**src/rtl/udisk_bus_acquire.sv**
```systemverilog
// UNIBUS bus acquisition for a disk controller: arbitrates NPR (DMA tenure)
// and BR4/BR5 (interrupt vector) requests, runs the SACK/BBSY handshake and
// forwards unused grants downstream.
module udisk_bus_acquire #(
  parameter int GRANT_TMO = 1000,
  parameter int DESKEW    = 8
) (
  input  logic        CLK,
  input  logic        RESET,
  // local requests
  input  logic        req_npr,
  input  logic        req_intr,
  input  logic        intr_level,
  input  logic [15:0] intr_vector,
  // `release` is a reserved word in SystemVerilog, hence release_req
  input  logic        release_req,
  // UNIBUS receivers (asynchronous to CLK)
  input  logic        BBSY_IN,
  input  logic        SSYN_IN,
  input  logic        INIT_IN,
  input  logic        NPG_IN,
  input  logic        BG4_IN,
  input  logic        BG5_IN,
  // UNIBUS drivers
  output logic        NPR_OUT,
  output logic        BR4_OUT,
  output logic        BR5_OUT,
  output logic        SACK_OUT,
  output logic        BBSY_OUT,
  output logic        INTR_OUT,
  // grants passed to the next device on the chain
  output logic        NPG_OUT,
  output logic        BG4_OUT,
  output logic        BG5_OUT,
  // vector path and status
  output logic [15:0] vec_data,
  output logic        vec_en,
  output logic        granted,
  output logic        done,
  output logic        timeout
);

  typedef enum logic [2:0] {
    S_IDLE    = 3'd0,
    S_REQ     = 3'd1,
    S_SACK    = 3'd2,
    S_WAITBUS = 3'd3,
    S_MASTER  = 3'd4,
    S_VEC     = 3'd5,
    S_INTR    = 3'd6
  } state_t;

  // Last REQ cycle before abort, and last VEC cycle of the deskew window.
  localparam logic [15:0] TMO_LAST = 16'(GRANT_TMO - 1);
  localparam logic [15:0] DSK_LAST = 16'(DESKEW - 1);

  state_t      state;
  logic [15:0] cnt;

  // Pending requests; interrupt level/vector are captured with the pulse so a
  // later req_intr cannot disturb a vector already on the bus.
  logic        npr_pend;
  logic        intr_pend;
  logic        pend_level;
  logic [15:0] pend_vec;

  // What the current transaction is: NPR, or BR at cur_level.
  logic        cur_npr;
  logic        cur_level;

  // Two-flop synchronizer, bit order {BG5, BG4, NPG, INIT, SSYN, BBSY}.
  logic [5:0]  sync_q1;
  logic [5:0]  sync_q2;

  logic        bbsy_s;
  logic        ssyn_s;
  logic        init_s;
  logic        npg_s;
  logic        bg4_s;
  logic        bg5_s;
  logic        grant_s;
  logic        req_active;

  // Synchronize all asynchronous bus receivers before any decision uses them.
  always_ff @(posedge CLK or posedge RESET) begin
    if (RESET) begin
      sync_q1 <= '0;
      sync_q2 <= '0;
    end else begin
      sync_q1 <= {BG5_IN, BG4_IN, NPG_IN, INIT_IN, SSYN_IN, BBSY_IN};
      sync_q2 <= sync_q1;
    end
  end

  assign bbsy_s = sync_q2[0];
  assign ssyn_s = sync_q2[1];
  assign init_s = sync_q2[2];
  assign npg_s  = sync_q2[3];
  assign bg4_s  = sync_q2[4];
  assign bg5_s  = sync_q2[5];

  // The grant line that answers the request currently being made.
  assign grant_s = cur_npr ? npg_s : (cur_level ? bg5_s : bg4_s);

  // Grants are blocked only while we are asking for (or acknowledging) that
  // very grant; otherwise they ripple straight through, including in reset.
  assign req_active = (state == S_REQ) || (state == S_SACK);
  assign NPG_OUT    = NPG_IN & ~(req_active &  cur_npr);
  assign BG4_OUT    = BG4_IN & ~(req_active & ~cur_npr & ~cur_level);
  assign BG5_OUT    = BG5_IN & ~(req_active & ~cur_npr &  cur_level);

  // Main sequencer; every bus output is registered alongside the state so it
  // is glitch-free and is cleared asynchronously by RESET.
  always_ff @(posedge CLK or posedge RESET) begin
    if (RESET) begin
      state      <= S_IDLE;
      cnt        <= '0;
      npr_pend   <= 1'b0;
      intr_pend  <= 1'b0;
      pend_level <= 1'b0;
      pend_vec   <= '0;
      cur_npr    <= 1'b0;
      cur_level  <= 1'b0;
      vec_data   <= '0;
      NPR_OUT    <= 1'b0;
      BR4_OUT    <= 1'b0;
      BR5_OUT    <= 1'b0;
      SACK_OUT   <= 1'b0;
      BBSY_OUT   <= 1'b0;
      INTR_OUT   <= 1'b0;
      vec_en     <= 1'b0;
      granted    <= 1'b0;
      done       <= 1'b0;
      timeout    <= 1'b0;
    end else begin
      done <= 1'b0;

      // Pulses are remembered regardless of state and served from IDLE.
      if (req_npr) npr_pend <= 1'b1;
      if (req_intr) begin
        intr_pend  <= 1'b1;
        pend_level <= intr_level;
        pend_vec   <= intr_vector;
      end

      if (init_s) begin
        // Bus INIT aborts everything; timeout is deliberately left alone.
        state     <= S_IDLE;
        npr_pend  <= 1'b0;
        intr_pend <= 1'b0;
        NPR_OUT   <= 1'b0;
        BR4_OUT   <= 1'b0;
        BR5_OUT   <= 1'b0;
        SACK_OUT  <= 1'b0;
        BBSY_OUT  <= 1'b0;
        INTR_OUT  <= 1'b0;
        vec_en    <= 1'b0;
        granted   <= 1'b0;
      end else begin
        case (state)
          S_IDLE: begin
            // NPR beats BR; the loser stays pending.
            if (npr_pend) begin
              state    <= S_REQ;
              npr_pend <= req_npr;
              cur_npr  <= 1'b1;
              cnt      <= '0;
              timeout  <= 1'b0;
              NPR_OUT  <= 1'b1;
            end else if (intr_pend) begin
              state     <= S_REQ;
              intr_pend <= req_intr;
              cur_npr   <= 1'b0;
              cur_level <= pend_level;
              vec_data  <= pend_vec;
              cnt       <= '0;
              timeout   <= 1'b0;
              BR4_OUT   <= ~pend_level;
              BR5_OUT   <= pend_level;
            end
          end

          S_REQ: begin
            cnt <= cnt + 16'd1;
            if (grant_s) begin
              // Request line falls in the same cycle SACK rises.
              state    <= S_SACK;
              NPR_OUT  <= 1'b0;
              BR4_OUT  <= 1'b0;
              BR5_OUT  <= 1'b0;
              SACK_OUT <= 1'b1;
            end else if (cnt == TMO_LAST) begin
              // Nobody granted within GRANT_TMO cycles: give up quietly.
              state   <= S_IDLE;
              NPR_OUT <= 1'b0;
              BR4_OUT <= 1'b0;
              BR5_OUT <= 1'b0;
              timeout <= 1'b1;
            end
          end

          S_SACK: begin
            // Hold SACK until the arbiter withdraws the grant.
            if (!grant_s) state <= S_WAITBUS;
          end

          S_WAITBUS: begin
            // Previous master must be fully off the bus before we take BBSY.
            if (!bbsy_s && !ssyn_s) begin
              BBSY_OUT <= 1'b1;
              cnt      <= '0;
              if (cur_npr) begin
                state   <= S_MASTER;
                granted <= 1'b1;
              end else begin
                state    <= S_VEC;
                vec_en   <= 1'b1;
                SACK_OUT <= 1'b0;
              end
            end
          end

          S_MASTER: begin
            // SACK lasts only the first MASTER cycle.
            SACK_OUT <= 1'b0;
            if (release_req) begin
              state    <= S_IDLE;
              BBSY_OUT <= 1'b0;
              granted  <= 1'b0;
              done     <= 1'b1;
            end
          end

          S_VEC: begin
            // Vector must settle on the data lines for DESKEW cycles.
            if (cnt < DSK_LAST) begin
              cnt <= cnt + 16'd1;
            end else if (!ssyn_s) begin
              state    <= S_INTR;
              INTR_OUT <= 1'b1;
              SACK_OUT <= 1'b1;
            end
          end

          S_INTR: begin
            SACK_OUT <= 1'b0;
            // CPU answers with SSYN once it has taken the vector.
            if (ssyn_s) begin
              state    <= S_IDLE;
              BBSY_OUT <= 1'b0;
              INTR_OUT <= 1'b0;
              vec_en   <= 1'b0;
              done     <= 1'b1;
            end
          end

          default: state <= S_IDLE;
        endcase
      end
    end
  end

endmodule

```
**config.mk**
```make
export PLATFORM = ihp-sg13g2
export DESIGN_NAME = udisk_bus_acquire
export DESIGN_NICKNAME = d
export VERILOG_FILES = /design/src/rtl/udisk_bus_acquire.sv
export SDC_FILE = /design/constraint.sdc
export NUM_CORES = 1
export LEC_CHECK = 0
export BUFFER_PORTS_ARGS = -buffer_cell sg13g2_buf_2
export CAP_MARGIN = 25
export CORE_MARGIN = 24
export CORE_UTILIZATION = 50
export DETAILED_ROUTE_END_ITERATION = 10
export PLACE_DENSITY = 0.81
export SLEW_MARGIN = 40
export SYNTH_ARGS = -nofsm -noshare
export SYNTH_HDL_FRONTEND = slang
export SYNTH_SLANG_ARGS = --single-unit
```
**constraint.sdc**
```tcl
create_clock -name CLK -period 2.9 [get_ports CLK]
set_clock_uncertainty 0.05 [all_clocks]
set_input_delay 0.725 -clock CLK [delete_from_list [all_inputs] [get_ports CLK]]
set_output_delay 0.725 -clock CLK [all_outputs]
set_load 0.03 [all_outputs]
```
**ihp-sg13g2_excerpts/config.mk**
```make
# Excerpt of ihp-sg13g2/config.mk
# A value set with ?= is a default, which the design's own settings replace.
export DONT_USE_CELLS += \
sg13g2_lgcp_1 \
sg13g2_sighold \
sg13g2_slgcp_1 \
sg13g2_dfrbp_2
export CORE_MARGIN ?= 17.5
export PLACE_DENSITY ?= 0.65
export MIN_ROUTING_LAYER    ?= Metal2
export MAX_ROUTING_LAYER    ?= Metal5
```
**ihp-sg13g2_excerpts/tech.lef**
```lef
# Excerpt of ihp-sg13g2/lef/sg13g2_tech.lef
LAYER Metal2
  TYPE ROUTING ;
  DIRECTION VERTICAL ;
  PITCH 0.48 ;
  WIDTH 0.20 ;
END Metal2
LAYER Metal3
  TYPE ROUTING ;
  DIRECTION HORIZONTAL ;
  PITCH 0.42 ;
  WIDTH 0.20 ;
END Metal3
LAYER Metal4
  TYPE ROUTING ;
  DIRECTION VERTICAL ;
  PITCH 0.48 ;
  WIDTH 0.20 ;
END Metal4
LAYER Metal5
  TYPE ROUTING ;
  DIRECTION HORIZONTAL ;
  PITCH 0.42 ;
  WIDTH 0.20 ;
END Metal5
# Excerpt of ihp-sg13g2/lef/sg13g2_stdcell.lef
SITE CoreSite
  CLASS CORE ;
  SIZE 0.48 BY 3.78 ;
END CoreSite
```
**ihp-sg13g2_excerpts/setRC.tcl**
```tcl
# Excerpt of ihp-sg13g2/setRC.tcl
# kohm/um and pF/um, for estimates until the routed wires are extracted.
set_layer_rc -layer Metal2 -resistance 2.53519E-03 -capacitance 1.69121E-04
set_layer_rc -layer Metal3 -resistance 1.54329E-03 -capacitance 1.82832E-04
set_layer_rc -layer Metal4 -resistance 6.31424E-04 -capacitance 1.66454E-04
set_layer_rc -layer Metal5 -resistance 6.84051E-04 -capacitance 8.57431E-05
set_wire_rc -signal -resistance 2.07259E-03 -capacitance 1.73072E-04
set_wire_rc -clock -resistance 2.48603E-03 -capacitance 1.44812E-04
```
**ihp-sg13g2_excerpts/cells.lib**
```liberty
/* Excerpt of the cell library that the flow read, with its values unchanged. It holds, for a
   selection of cell families, the type with the most instances after synthesis of the first run. It
   also covers part of the worst setup path after synthesis of the first run. Delay tables are given
   for some arcs of that path. Of an arc's conditions, only those that set its delay on the path are
   kept. Further tables are examples, with their first few index points only. Other cells,
   attributes and tables are omitted. */
/* ihp-sg13g2/lib/sg13g2_stdcell_typ_1p20V_25C.lib */
library (sg13g2_stdcell_typ_1p20V_25C) {
  delay_model : table_lookup;
  capacitive_load_unit (1,pf);
  leakage_power_unit : "1pW";
  time_unit : "1ns";
  voltage_unit : "1V";
  input_threshold_pct_fall : 50;
  input_threshold_pct_rise : 50;
  nom_temperature : 25;
  nom_voltage : 1.2;
  output_threshold_pct_fall : 50;
  output_threshold_pct_rise : 50;
  slew_lower_threshold_pct_fall : 20;
  slew_lower_threshold_pct_rise : 20;
  slew_upper_threshold_pct_fall : 80;
  slew_upper_threshold_pct_rise : 80;
  operating_conditions (sg13g2_stdcell_typ_1p20V_25C) {
    process : 1;
    temperature : 25;
    voltage : 1.2;
  }
  lu_table_template (TIMING_DELAY_7x7ds1) {
    variable_1 : input_net_transition;
    variable_2 : total_output_net_capacitance;
  }
  power_lut_template (passive_POWER_7x1ds1) {
    variable_1 : input_transition_time;
  }
  cell (sg13g2_a21oi_1) {
    area : 9.072;
    cell_leakage_power : 114.477;
    pin (Y) {
      direction : "output";
      function : "!((A1*A2)+B1)";
      max_capacitance : 0.3;
      timing () {
        related_pin : "B1";
        timing_sense : negative_unate;
        timing_type : combinational;
        when : "(A1 * !A2)";
        cell_rise (TIMING_DELAY_7x7ds1) {
          index_1 ("0.0186, 0.0966, 0.174, 0.3294, 0.6408, 1.263, 2.5074");
          index_2 ("0.001, 0.0234, 0.039, 0.0648, 0.108, 0.18, 0.3");
          values ( \
            "0.0442518, 0.177882, 0.26846, 0.41776, 0.667508, 1.08338, 1.7764", \
            "0.0714742, 0.213119, 0.303945, 0.453705, 0.703854, 1.11994, 1.81422", \
            "0.0880628, 0.246723, 0.338496, 0.488213, 0.738568, 1.15557, 1.84807", \
            "0.110441, 0.306734, 0.407092, 0.56081, 0.811394, 1.22783, 1.92065", \
            "0.141166, 0.397947, 0.520893, 0.695059, 0.958079, 1.3774, 2.0701", \
            "0.181362, 0.523613, 0.681658, 0.900786, 1.2082, 1.66193, 2.36418", \
            "0.233712, 0.687653, 0.901985, 1.1898, 1.58521, 2.13159, 2.91669" \
          );
        }
      }
    }
    pin (A1) {
      direction : "input";
      capacitance : 0.00301392;
      rise_capacitance : 0.00298592;
      fall_capacitance : 0.00304192;
    }
    pin (A2) {
      direction : "input";
      capacitance : 0.00304949;
      rise_capacitance : 0.00309582;
      fall_capacitance : 0.00300316;
    }
    pin (B1) {
      direction : "input";
      capacitance : 0.00287829;
      rise_capacitance : 0.0029488;
      fall_capacitance : 0.00280779;
    }
  }
  cell (sg13g2_dfrbpq_1) {
    area : 48.9888;
    cell_leakage_power : 510.516;
    pin (Q) {
      direction : "output";
      function : "IQ";
      max_capacitance : 0.3;
    }
    pin (CLK) {
      direction : "input";
      capacitance : 0.00276968;
      rise_capacitance : 0.00296935;
      fall_capacitance : 0.00253673;
      internal_power () {
        rise_power (passive_POWER_7x1ds1) {
          index_1 ("0.0186, 0.0966");
          values ( \
            "0.0110468, 0.0106605" \
          );
        }
      }
    }
    pin (D) {
      direction : "input";
      capacitance : 0.00141962;
      rise_capacitance : 0.00140953;
      fall_capacitance : 0.00142972;
    }
    pin (RESET_B) {
      direction : "input";
      capacitance : 0.00508666;
      rise_capacitance : 0.00509659;
      fall_capacitance : 0.00507838;
    }
    ff (IQ,IQN) {
      clear : "RESET_B'";
      clocked_on : "CLK";
      next_state : "D";
    }
  }
  cell (sg13g2_inv_1) {
    area : 5.4432;
    cell_leakage_power : 63.0032;
    pin (Y) {
      direction : "output";
      function : "!(A)";
      max_capacitance : 0.3;
      timing () {
        related_pin : "A";
        timing_sense : negative_unate;
        timing_type : combinational;
        cell_fall (TIMING_DELAY_7x7ds1) {
          index_1 ("0.0186, 0.0966, 0.174, 0.3294, 0.6408, 1.263, 2.5074");
          index_2 ("0.001, 0.0234, 0.039, 0.0648, 0.108, 0.18, 0.3");
          values ( \
            "0.0198838, 0.0721482, 0.106608, 0.163526, 0.258838, 0.417664, 0.68239", \
            "0.0396842, 0.11785, 0.155482, 0.21366, 0.309006, 0.467732, 0.732414", \
            "0.0504068, 0.151895, 0.196172, 0.259858, 0.357974, 0.517016, 0.781368", \
            "0.0639681, 0.20284, 0.259958, 0.33725, 0.447722, 0.613551, 0.87889", \
            "0.0825663, 0.278092, 0.355484, 0.457674, 0.59548, 0.788178, 1.07181", \
            "0.10692, 0.382434, 0.493138, 0.633677, 0.820791, 1.06594, 1.40599", \
            "0.138582, 0.518518, 0.678865, 0.883179, 1.1421, 1.4823, 1.92415" \
          );
        }
      }
    }
    pin (A) {
      direction : "input";
      capacitance : 0.00286745;
      rise_capacitance : 0.0029192;
      fall_capacitance : 0.00281571;
    }
  }
  cell (sg13g2_mux2_1) {
    area : 18.144;
    cell_leakage_power : 246.339;
    pin (X) {
      direction : "output";
      function : "(!S*A0)+(S*A1)";
      max_capacitance : 0.3;
    }
    pin (A0) {
      direction : "input";
      capacitance : 0.00278055;
      rise_capacitance : 0.00282301;
      fall_capacitance : 0.00273808;
    }
    pin (A1) {
      direction : "input";
      capacitance : 0.00288461;
      rise_capacitance : 0.0029269;
      fall_capacitance : 0.00284232;
    }
    pin (S) {
      direction : "input";
      capacitance : 0.00505031;
      rise_capacitance : 0.00509659;
      fall_capacitance : 0.00500403;
    }
  }
  cell (sg13g2_o21ai_1) {
    area : 9.072;
    cell_leakage_power : 126.64;
    pin (Y) {
      direction : "output";
      function : "!((A1+A2)*B1)";
      max_capacitance : 0.3;
    }
    pin (A1) {
      direction : "input";
      capacitance : 0.00337155;
      rise_capacitance : 0.00346418;
      fall_capacitance : 0.00327892;
    }
    pin (A2) {
      direction : "input";
      capacitance : 0.0033406;
      rise_capacitance : 0.00352754;
      fall_capacitance : 0.00315366;
    }
    pin (B1) {
      direction : "input";
      capacitance : 0.00320963;
      rise_capacitance : 0.00329962;
      fall_capacitance : 0.00311964;
    }
  }
}
```
Yosys cells after proc, flatten, opt, wreduce, memory -nomap -nowiden
Index checks and enable logic that the tools add are counted.
Widths: inputs -> output; s select.
{"block": "word_totals", "register_bits": 78, "in_bits": 28, "out_inout_bits": 29, "elab_cells": 165}
{"block": "op_classes", "n_addsub": 1, "order_cmp": 1, "n_eq_ne": 26, "n_mux": 74, "bitwise_logic": 15, "reduce_logical": 27}
{"cell": "$mux 16", "n": 4}
{"cell": "$pmux 16 s4", "n": 1}
{"cell": "$mux 1", "n": 47}
{"cell": "$ne 3x3->1 const B", "n": 13}
{"cell": "$mux 3", "n": 11}
{"cell": "$reduce_and 4->1", "n": 6}
{"cell": "$pmux 3 s7", "n": 1}
{"cell": "$add 16x1->16 const B", "n": 1}
{"cell": "$eq 16x10->1 const B", "n": 1}
{"cell": "$lt 16x3->1 const B", "n": 1}
{"cell": "$pmux 1 s2", "n": 8}
{"cell": "$reduce_bool 3->1", "n": 4}
{"cell": "$reduce_and 5->1", "n": 2}
{"cell": "$eq 3x3->1 const B", "n": 3}
{"cell": "$not 1->1", "n": 8}
{"cell": "$reduce_and 8->1", "n": 1}
{"cell": "$reduce_bool 4->1", "n": 2}
{"cell": "$and 1x1->1", "n": 7}
{"cell": "$eq 3x2->1 const B", "n": 2}
{"cell": "$ne 2x2->1 const B", "n": 3}
{"cell": "$reduce_and 3->1", "n": 2}
{"cell": "$reduce_and 6->1", "n": 1}
{"cell": "$reduce_bool 5->1", "n": 1}
{"cell": "$ne 4x3->1 const B", "n": 1}
{"cell": "other kinds (11)", "n": 13}

Depth between registers and ports, before layout
Gate-level depths: netlist of the first run.
{"block": "logic_depth", "word_depth": 6, "ltp_mapped": 9, "mapped_depth_nobuf": 5}

Worst setup path after synthesis of the first run
No wires, ideal clock.
{"block": "synth_path", "path_kind": "input -> output", "startpoint": "input BG4_IN", "endpoint": "output BG4_OUT", "arrival_ps": 957, "required_ps": 2125, "path_slack_ps": 1168, "stages": 2, "n_path_buf": 0, "cell_sequence": "inv_1 a21oi_1"}
{"block": "synth_between", "elab_chain_cells": 1}
{"element": "start: declaration", "line_no": "22", "text": "input logic BG4_IN,"}
{"element": "$and 1x1->1", "line_no": "109", "text": "assign BG4_OUT = BG4_IN & ~(req_active & ~cur_npr & ~cur_level);"}
{"element": "end: declaration", "line_no": "33", "text": "output logic BG4_OUT,"}
No other way between the ends.

Worst setup path in the final report of the first run
{"block": "layout_path", "startpoint": "register state[0]", "endpoint": "output BG4_OUT"}
{"block": "layout_between", "elab_chain_cells": 6, "elab_cells_between_ends": 7, "cone_classes": "2 x eq/ne; 4 x bitwise; 1 x reduce/logical"}
{"element": "start: declaration", "line_no": "57", "text": "state_t state;"}
{"element": "start signal: assignment", "line_no": "116", "text": "state <= S_IDLE;"}
{"element": "start signal: assignment", "line_no": "148", "text": "state <= S_IDLE;"}
{"element": "start signal: assignment", "line_no": "164", "text": "state <= S_REQ;"}
{"element": "$eq 3x1->1 / $eq 3x2->1 (equally long branches)", "line_no": "107", "text": "assign req_active = (state == S_REQ) || (state == S_SACK);"}
{"element": "$logic_or 1x1->1 (*)", "line_no": "107"}
{"element": "$and 1x1->1 (*) (2 in series)", "line_no": "109"}
{"element": "$not 1->1 (*)", "line_no": "109"}
{"element": "$and 1x1->1 (*)", "line_no": "109"}
Mark *: on every way between the ends. The rest lies on a longest branch, timed or not.

Cells and area after synthesis of the first run, for the excerpt's cell types
{"lib_cell": "dfrbpq_1", "n": 78, "total_area_um2": 3821.1}
{"lib_cell": "mux2_1", "n": 38, "total_area_um2": 689.5}
{"lib_cell": "o21ai_1", "n": 32, "total_area_um2": 290.3}
{"lib_cell": "inv_1", "n": 25, "total_area_um2": 136.1}
{"lib_cell": "a21oi_1", "n": 24, "total_area_um2": 217.7}
{"lib_cell": "types not in the excerpt (26)", "n": 167, "total_area_um2": 1683.6}
{"lib_cell": "all cells", "n": 364, "total_area_um2": 6838.3}

Cell delays on the worst setup path before layout of the first run
No wires, ideal clock.
{"block": "synth_path_start", "path_kind": "input -> output", "port_arrival_ns": 0.7250}
{"lib_cell": "inv_1", "arc": "A->Y", "edge_in_out": "rise->fall", "input_transition_ns": 0.0000, "fanout": 1, "load_pF": 0.0028, "cell_delay_ns": 0.0189}
{"lib_cell": "a21oi_1", "arc": "B1->Y", "edge_in_out": "fall->rise", "input_transition_ns": 0.0121, "fanout": 1, "load_pF": 0.0300, "cell_delay_ns": 0.2133}
{"block": "synth_capture", "arrival_ns": 0.9571, "required_ns": 2.1250, "path_slack_ns": 1.1679}

==> results.ini, run 1 <==
[pwr]
p_sw_frac = 0.249
p_total_mw = 3.21
p_per_area_nw_per_um2 = 413
p_switching_uw = 800
internal_power_mw = 2.41
p_clk_frac = 0.214
combPwrFrac = 0.223
power.leakage_nw = 390
p_seq_frac = 0.563
vdd_drop_max_uv = 3940

[synthesis]
yosysTopAreaCell = dfrbpq_1
ys_seq_elements = 78
synth_top_area_share = 0.559
synth_area_um2 = 6840
seq_area_frac_synth = 0.559
ys.warnings.count = 1
synth_cells = 364
yosysUniqueCellTypes = 31
synthTopCellsByArea = dfrbpq_1 56%, mux2_1 10%, o21ai_1 4.2%
syn_area_per_cell_um2 = 18.8
synth_nets = 392

[sta]
fin_crit_sh = 0.649
slew_headroom = 0.868
drv_fanout = 1
max_freq_mhz = 531
fin_crit_ns = 1.88
setup_slack_ns = 1.02
setup_viol = 0
rsz0062_at_grt = false
hold_viol_final = 0
finalMaxSlewViolations = 0
worst_pin_slew_ns = 0.330
fin_tns_setup_ns = 0

[placement]
pre_cts_slack_ns = 1.10
port_buffers = 56
dp_hpwl_um = 9430
dpl-instance-area_um2 = 7370
gp_congestion = 0.536

[critical_path]
startpoint = state[0]
cp_cell_sequence = xnor2_1 > nor3_1 > a21oi_1 > buf_2
r2r-start = state[2]
cp-start-kind = register
required_ns = 2.12
crit_fanout = 7
path_class = reg2out
cp_slowest_cell = dfrbpq_1
slowest_delay_ns = 0.25
cp.arrival_ns = 1.11
endpoint_kind = output pin
r2r_cells = 8

[die]
die_h_um = 165
start_util = 0.517
fp.dieW_um = 165
core_um2 = 13200
tap_cells = 0
io_pins = 57
row_count = 30
die-area_um2 = 27200

[routing]
viasPerCell = 6.51
initialDrtViolationCount = 238
wl_per_cell_um = 27.0
wl_um = 12200
antenna_left = 0
firstDrtPassIters = 4
drc = 0
num_vias = 2934

[min_path]
hold_depth = 0
hp-class = reg2reg
min_from = sync_q1[0]

[finish]
final_nets = 479
fillers = 674
multi_input_area_um2 = 2660
drive_above_1_share = 0.177
stdcell_area_um2 = 7780
final_cell_mix = 78 x dfrbpq_1, 56 x buf_2, 38 x mux2_1
register_area_um2 = 3820
final_common_cell = dfrbpq_1
antenna_cells = 0
syn_to_final_growth_pct = 13.7

[status]
status = complete, but fails checks
violations = max-fanout violations

[global_route]
grt_max_degree = 17
grt_pass1_vias = 3072
grt_first_pass_wirelength_um = 19700
antenna_found_initial = 0
gr-usage-all-layers = 0.0639
grt.overflow.total = 0

[clock_network]
cts_resized = 0
hold_buffers = 0
post_cts.repair.setup_buffers = 0
cts.sinks = 78
clk_pin_slew_worst_paths_ns = 0.03
clk_latency_ns = 0.33
numCtsBuffers = 17
htreeDepth = 4
clockRootBuffer = buf_4
cts_tree = built
cts_buffer_depth = 2

[job]
maxCapViolations = 0

-- registers in the layout, indices dropped and copies added (netlist names), 3 cells and up --
name and count:
vec_data 16, cnt 16, sync_q1 6, sync_q2 6
pend_vec 16, state 3
-- power groups by stage --
| stage | combinational (mW) | sequential, mW | clock, mW |
|---|---|---|---|
| floorplan | 0.410 | 1.92 | 0 |
| global placement | 0.695 | 1.82 | 0 |
| detailed placement | 0.716 | 1.82 | 0 |
| CTS | 0.716 | 1.81 | 0.700 |
| global route | 0.772 | 1.83 | 0.745 |
| finish | 0.716 | 1.81 | 0.687 |
-- synthesized netlist by cell type --
master	instances
nor3_2	2
buf_2	7
and3_1	2
a221oi_1	4
nand3_1	7
nor4_2	3
dfrbpq_1	78
a21o_1	5
mux2_1	38
nor2_1	14
nand3b_1	2
buf_4	2
a22oi_1	4
or2_1	7
nor4_1	10
nand2_1	20
nor2b_2	1
and2_1	6
nor3_1	11
xnor2_1	1
nor2b_1	7
a21oi_1	24
nor2_2	1
nand4_1	16
nand2b_1	15
buf_1	11
inv_1	25
and4_1	3
or4_1	4
o21ai_1	32
buf_8	2
-- area by class of cell --
cell class              count  area share
clock buffers              17      0.0504
clock inverters             2     0.00140
inverters                  25      0.0175
multi-input cells         239       0.342
flip-flops and latches     78       0.491
repair buffers             90      0.0971
-- through the flow --
step                      hold WS, ns  cells  utilization
final                           0.143    451        0.588
after CTS                       0.143    451        0.588
after global routing            0.146    451        0.588
after detailed placement        0.134    432        0.557
after global placement          0.134    432        0.557
after floorplan                 0.134    364            -
-- worst max-delay path: cells and delay by family (launching register included) --
family / cells / cell delay [ns]
XOR/XNOR: 1 / 0.13
buffers and inverters: 1 / 0.12
AND/OR/NAND/NOR: 1 / 0.16
flip-flops: 1 / 0.25
AO/OA/AOI/OAI: 1 / 0.11
-- cells by family (layout without fill, tap and decap cells) --
group                     Yosys count  after routing  synth area share
AOI/OAI and AO/OA                  69             69            0.0984
muxes                              38             38             0.101
and+or+nand+nor                   131            131             0.188
DFF                                78             78             0.559
buffers and inverters              47            134            0.0520
xor gates and xnor gates            1              1           0.00212
-- path summary, 6_finish.rpt --
kind | slack, ns | to
min in group asynchronous | 0.67 | pend_vec[6]
max in group asynchronous | 1.58 | INTR_OUT
worst max-delay path | 1.02 | BG4_OUT
worst max register to register | 1.22 | cnt[15]
worst min-delay path | 0.14 | sync_q2[0]
worst min register to register | 0.14 | sync_q2[0]
-- routing by layer --
layer,wire (um),track usage
Metal2,6100,0.156
Metal3,5660,0.105
Metal4,409,0.000506
Metal5,21,0
No activity file was read; power rests on OpenSTA's default activity.
==> run 2: changes to the inputs <==
--- a/config.mk
+++ b/config.mk
@@ -5,12 +5,13 @@
 export SDC_FILE = /design/constraint.sdc
 export NUM_CORES = 1
 export LEC_CHECK = 0
+export ABC_AREA = 1
 export BUFFER_PORTS_ARGS = -buffer_cell sg13g2_buf_2
 export CAP_MARGIN = 25
 export CORE_MARGIN = 24
 export CORE_UTILIZATION = 50
 export DETAILED_ROUTE_END_ITERATION = 10
-export PLACE_DENSITY = 0.81
+export PLACE_DENSITY = 0.82
 export SLEW_MARGIN = 40
 export SYNTH_ARGS = -nofsm -noshare
 export SYNTH_HDL_FRONTEND = slang
==> constraint.sdc (replaced) <==
create_clock -name CLK -period 1.8 [get_ports CLK]
set_clock_uncertainty 0.05 [all_clocks]
set_input_delay 0.45 -clock CLK [delete_from_list [all_inputs] [get_ports CLK]]
set_output_delay 0.45 -clock CLK [all_outputs]
set_load 0.03 [all_outputs]
==> run 2 against run 1 <==
  * The run still ends with max-fanout violations unresolved
  * Area after synthesis fell by 8.2%
  * Utilization grew 3.3 points
  * Worst setup slack got worse by 0.88 ns
  * Die area down 5.8%
  * Synthesized cell count is 1.9% lower
  * Count of clock-buffer cells in the layout unchanged
  * Final cell count fell by 0.44%
  * Critical path depth up 3
  * Highest routed layer unchanged
==> results.ini, run 2 <==
[synthesis]
synthTopCellsByArea = dfrbpq_1 61%, nor2_1 6.9%, mux2_1 5.5%
synth_common_cells = 78 x dfrbpq_1, 60 x nor2_1, 41 x inv_1, 35 x nand2_1, 28 x a21oi_1
seq_area_frac_synth = 0.608  ; +0.0497
ys.warnings.count = 1  ; unchanged
yosysTopAreaCell = dfrbpq_1
synth_area_um2 = 6280  ; -8.2%
synth_ff_type = dfrbpq_1
yosysUniqueCellTypes = 25  ; -19%
syn_area_per_cell_um2 = 17.6  ; -6.4%
synth_nets = 385  ; -1.8%
synth_cells = 357  ; -1.9%
synth_top_area_share = 0.608  ; +0.0497
ys_seq_elements = 78  ; unchanged
yosysMostFrequentCell = dfrbpq_1

[critical_path]
crit_fanout = 7  ; unchanged
required_ns = 1.30  ; -0.82 ns
endpoint = BG4_OUT
cp-start-kind = register
r2r_cells = 11  ; +3
cp.arrival_ns = 1.17  ; +0.06 ns
startpoint = state[1]
endpoint_kind = output pin
ff2ff_setup_slack_ns = 0.15  ; -1.07 ns
r2r-start = state[2]
r2r-end = cnt[15]
path_class = reg2out

[routing]
wl_metal2_um = 5620  ; -8.0%
wl_per_cell_um = 23.6  ; -13%
wl_um = 10600  ; -13%
metal4_length_um = 134  ; -67%
route.metal3.wl_um = 4840  ; -15%
initialDrtViolationCount = 159  ; -33%
firstDrtPassIters = 4  ; unchanged
antenna_left = 0  ; unchanged
num_vias = 2611  ; -11%
drc = 0  ; unchanged
viasPerCell = 5.82  ; -11%

[status]
status = complete, but fails checks
violations = max-fanout violations

[die]
die-area_um2 = 25600  ; -5.8%
tap_cells = 0  ; unchanged
die_h_um = 160  ; -3.0%
row_count = 28  ; -6.7%
io_pins = 57  ; unchanged
core_um2 = 11800  ; -11%
start_util = 0.531  ; +0.0135
fp.dieW_um = 160  ; -3.0%

[global_route]
grt_first_pass_wirelength_um = 17000  ; -14%
grt_max_degree = 17  ; unchanged
gr-usage-all-layers = 0.0583  ; -0.00555
grt_pass1_vias = 2739  ; -11%
antenna_found_initial = 0  ; unchanged
grt.overflow.total = 0  ; unchanged

[sta]
finalMaxSlewViolations = 0  ; unchanged
fin_tns_setup_ns = 0  ; unchanged
worst_pin_slew_ns = 0.371  ; +0.0406 ns
drv_fanout = 1  ; unchanged
rsz0062_at_grt = false
fin_crit_sh = 0.925
max_freq_mhz = 600
whs_ns = 0.143  ; +0.000542 ns
hold_viol_final = 0  ; unchanged
fin_crit_ns = 1.67
slew_headroom = 0.852  ; -0.0162
setup_viol = 0  ; unchanged

[clock_network]
clk_latency_ns = 0.33  ; about the same
cts_tree = built
cts_buffer_depth = 2  ; unchanged
cts.sinks = 78  ; unchanged
hold_buffers = 0  ; unchanged
htreeDepth = 4  ; unchanged
clockRootBuffer = buf_4
post_cts.repair.setup_buffers = 0  ; unchanged
clk_pin_slew_worst_paths_ns = 0.03  ; about the same
numCtsBuffers = 17  ; unchanged

[finish]
syn_to_final_growth_pct = 17.0
fillers = 597  ; -11%
final_nets = 477  ; -0.42%
final_cell_mix = 78 x dfrbpq_1, 60 x buf_2, 59 x nor2_1
drive_above_1_share = 0.232  ; +0.0542
final_common_cell = dfrbpq_1
antenna_cells = 0  ; unchanged
reg_top3 = cnt: 16 flops, pend_vec: 16 flops, vec_data: 16 flops

[placement]
dp_hpwl_um = 8390  ; -11%
port_buffers = 56  ; unchanged
gp_congestion = 0.518  ; -3.3%

[pwr]
power.leakage_nw = 326  ; -16%
vdd_drop_max_uv = 10100  ; +150%
p_per_area_nw_per_um2 = 722  ; +75%

[min_path]
min_from = sync_q1[3]
hp-class = reg2reg

[job]
maxCapViolations = 0  ; unchanged

## run 2: changes by cell type after synthesis, sizes merged, moves of 13 or more
cell,previous run,this run
buf,22,8
inv,25,44
mux2,38,19
nand2,20,39
nor2,15,65
o21ai,32,19
## run 2: what timing repair did
| item | in CTS | in global routing |
|---|---|---|
| pin swaps | 0 | 0 |
| setup endpoints to repair | 3 | 2 |
| gates resized for setup | 3 | 2 |
## run 2: through the flow
| stage | std cells | worst slack (ns) | cell area, um^2 | power, mW | util |
|---|---|---|---|---|---|
| after global placement | 430 | 0.258 | 6930 | 4.19 | 0.585 |
| final | 449 | 0.135 | 7350 | 5.30 | 0.621 |
| after detailed placement | 430 | 0.192 | 6930 | 4.22 | 0.585 |
| after CTS | 449 | 0.0395 | 7340 | 5.34 | 0.620 |
| after floorplan | 357 | 0.414 | 6280 | 3.79 | - |
| after global routing | 449 | 0.00428 | 7350 | 5.56 | 0.621 |
## run 2: worst min-delay path by stage
stage | endpoint | slack [ns] | cells after the start
after floorplan | sync_q2[0] | 0.13 | 0
after global placement | sync_q2[3] | 0.13 | 0
after detailed placement | sync_q2[3] | 0.13 | 0
after CTS | sync_q1[0] | 0.14 | 1
after global routing | sync_q1[2] | 0.13 | 1
final | sync_q2[3] | 0.14 | 0
## run 2: report_power, final
part           switching (mW)  internal, mW
combinational           0.770         0.437
sequential              0.153          2.84
clock                   0.430         0.672
total                    1.35          3.95
## run 2: critical path, stage by stage (launching register included)
cell and delay, ns:
dfrbpq_1 0.22, inv_4 0.06, nand2_2 0.08, nor2_2 0.10
inv_2 0.07, a21oi_2 0.09, a21oi_1 0.08, buf_2 0.13
## run 2: cell type report
type | count | area (um^2) | area share
sequential | 78 | 3820 | 0.520
multi-input combinational | 227 | 2160 | 0.294
timing repair buffer | 81 | 713 | 0.0971
clock inverter | 2 | 10.9 | 0.00148
clock buffer | 17 | 392 | 0.0533
inverter | 44 | 252 | 0.0343
## run 2: kinds of logic after synthesis
kind of cell	count (synthesis)	synth area share
AND/OR/NAND/NOR	160	0.217
AO/OA/AOI/OAI	48	0.0696
buffers and inverters	52	0.0500
flip-flops	78	0.608
multiplexers	19	0.0549
## run 2: routing by layer
metal   part of all wire  GRT usage  up-vias
Metal1                 -          -     1411
Metal2              0.53      0.142     1156
Metal3              0.46     0.0959       42
Metal4             0.013   0.000348        2
Metal5           0.00038          0        -
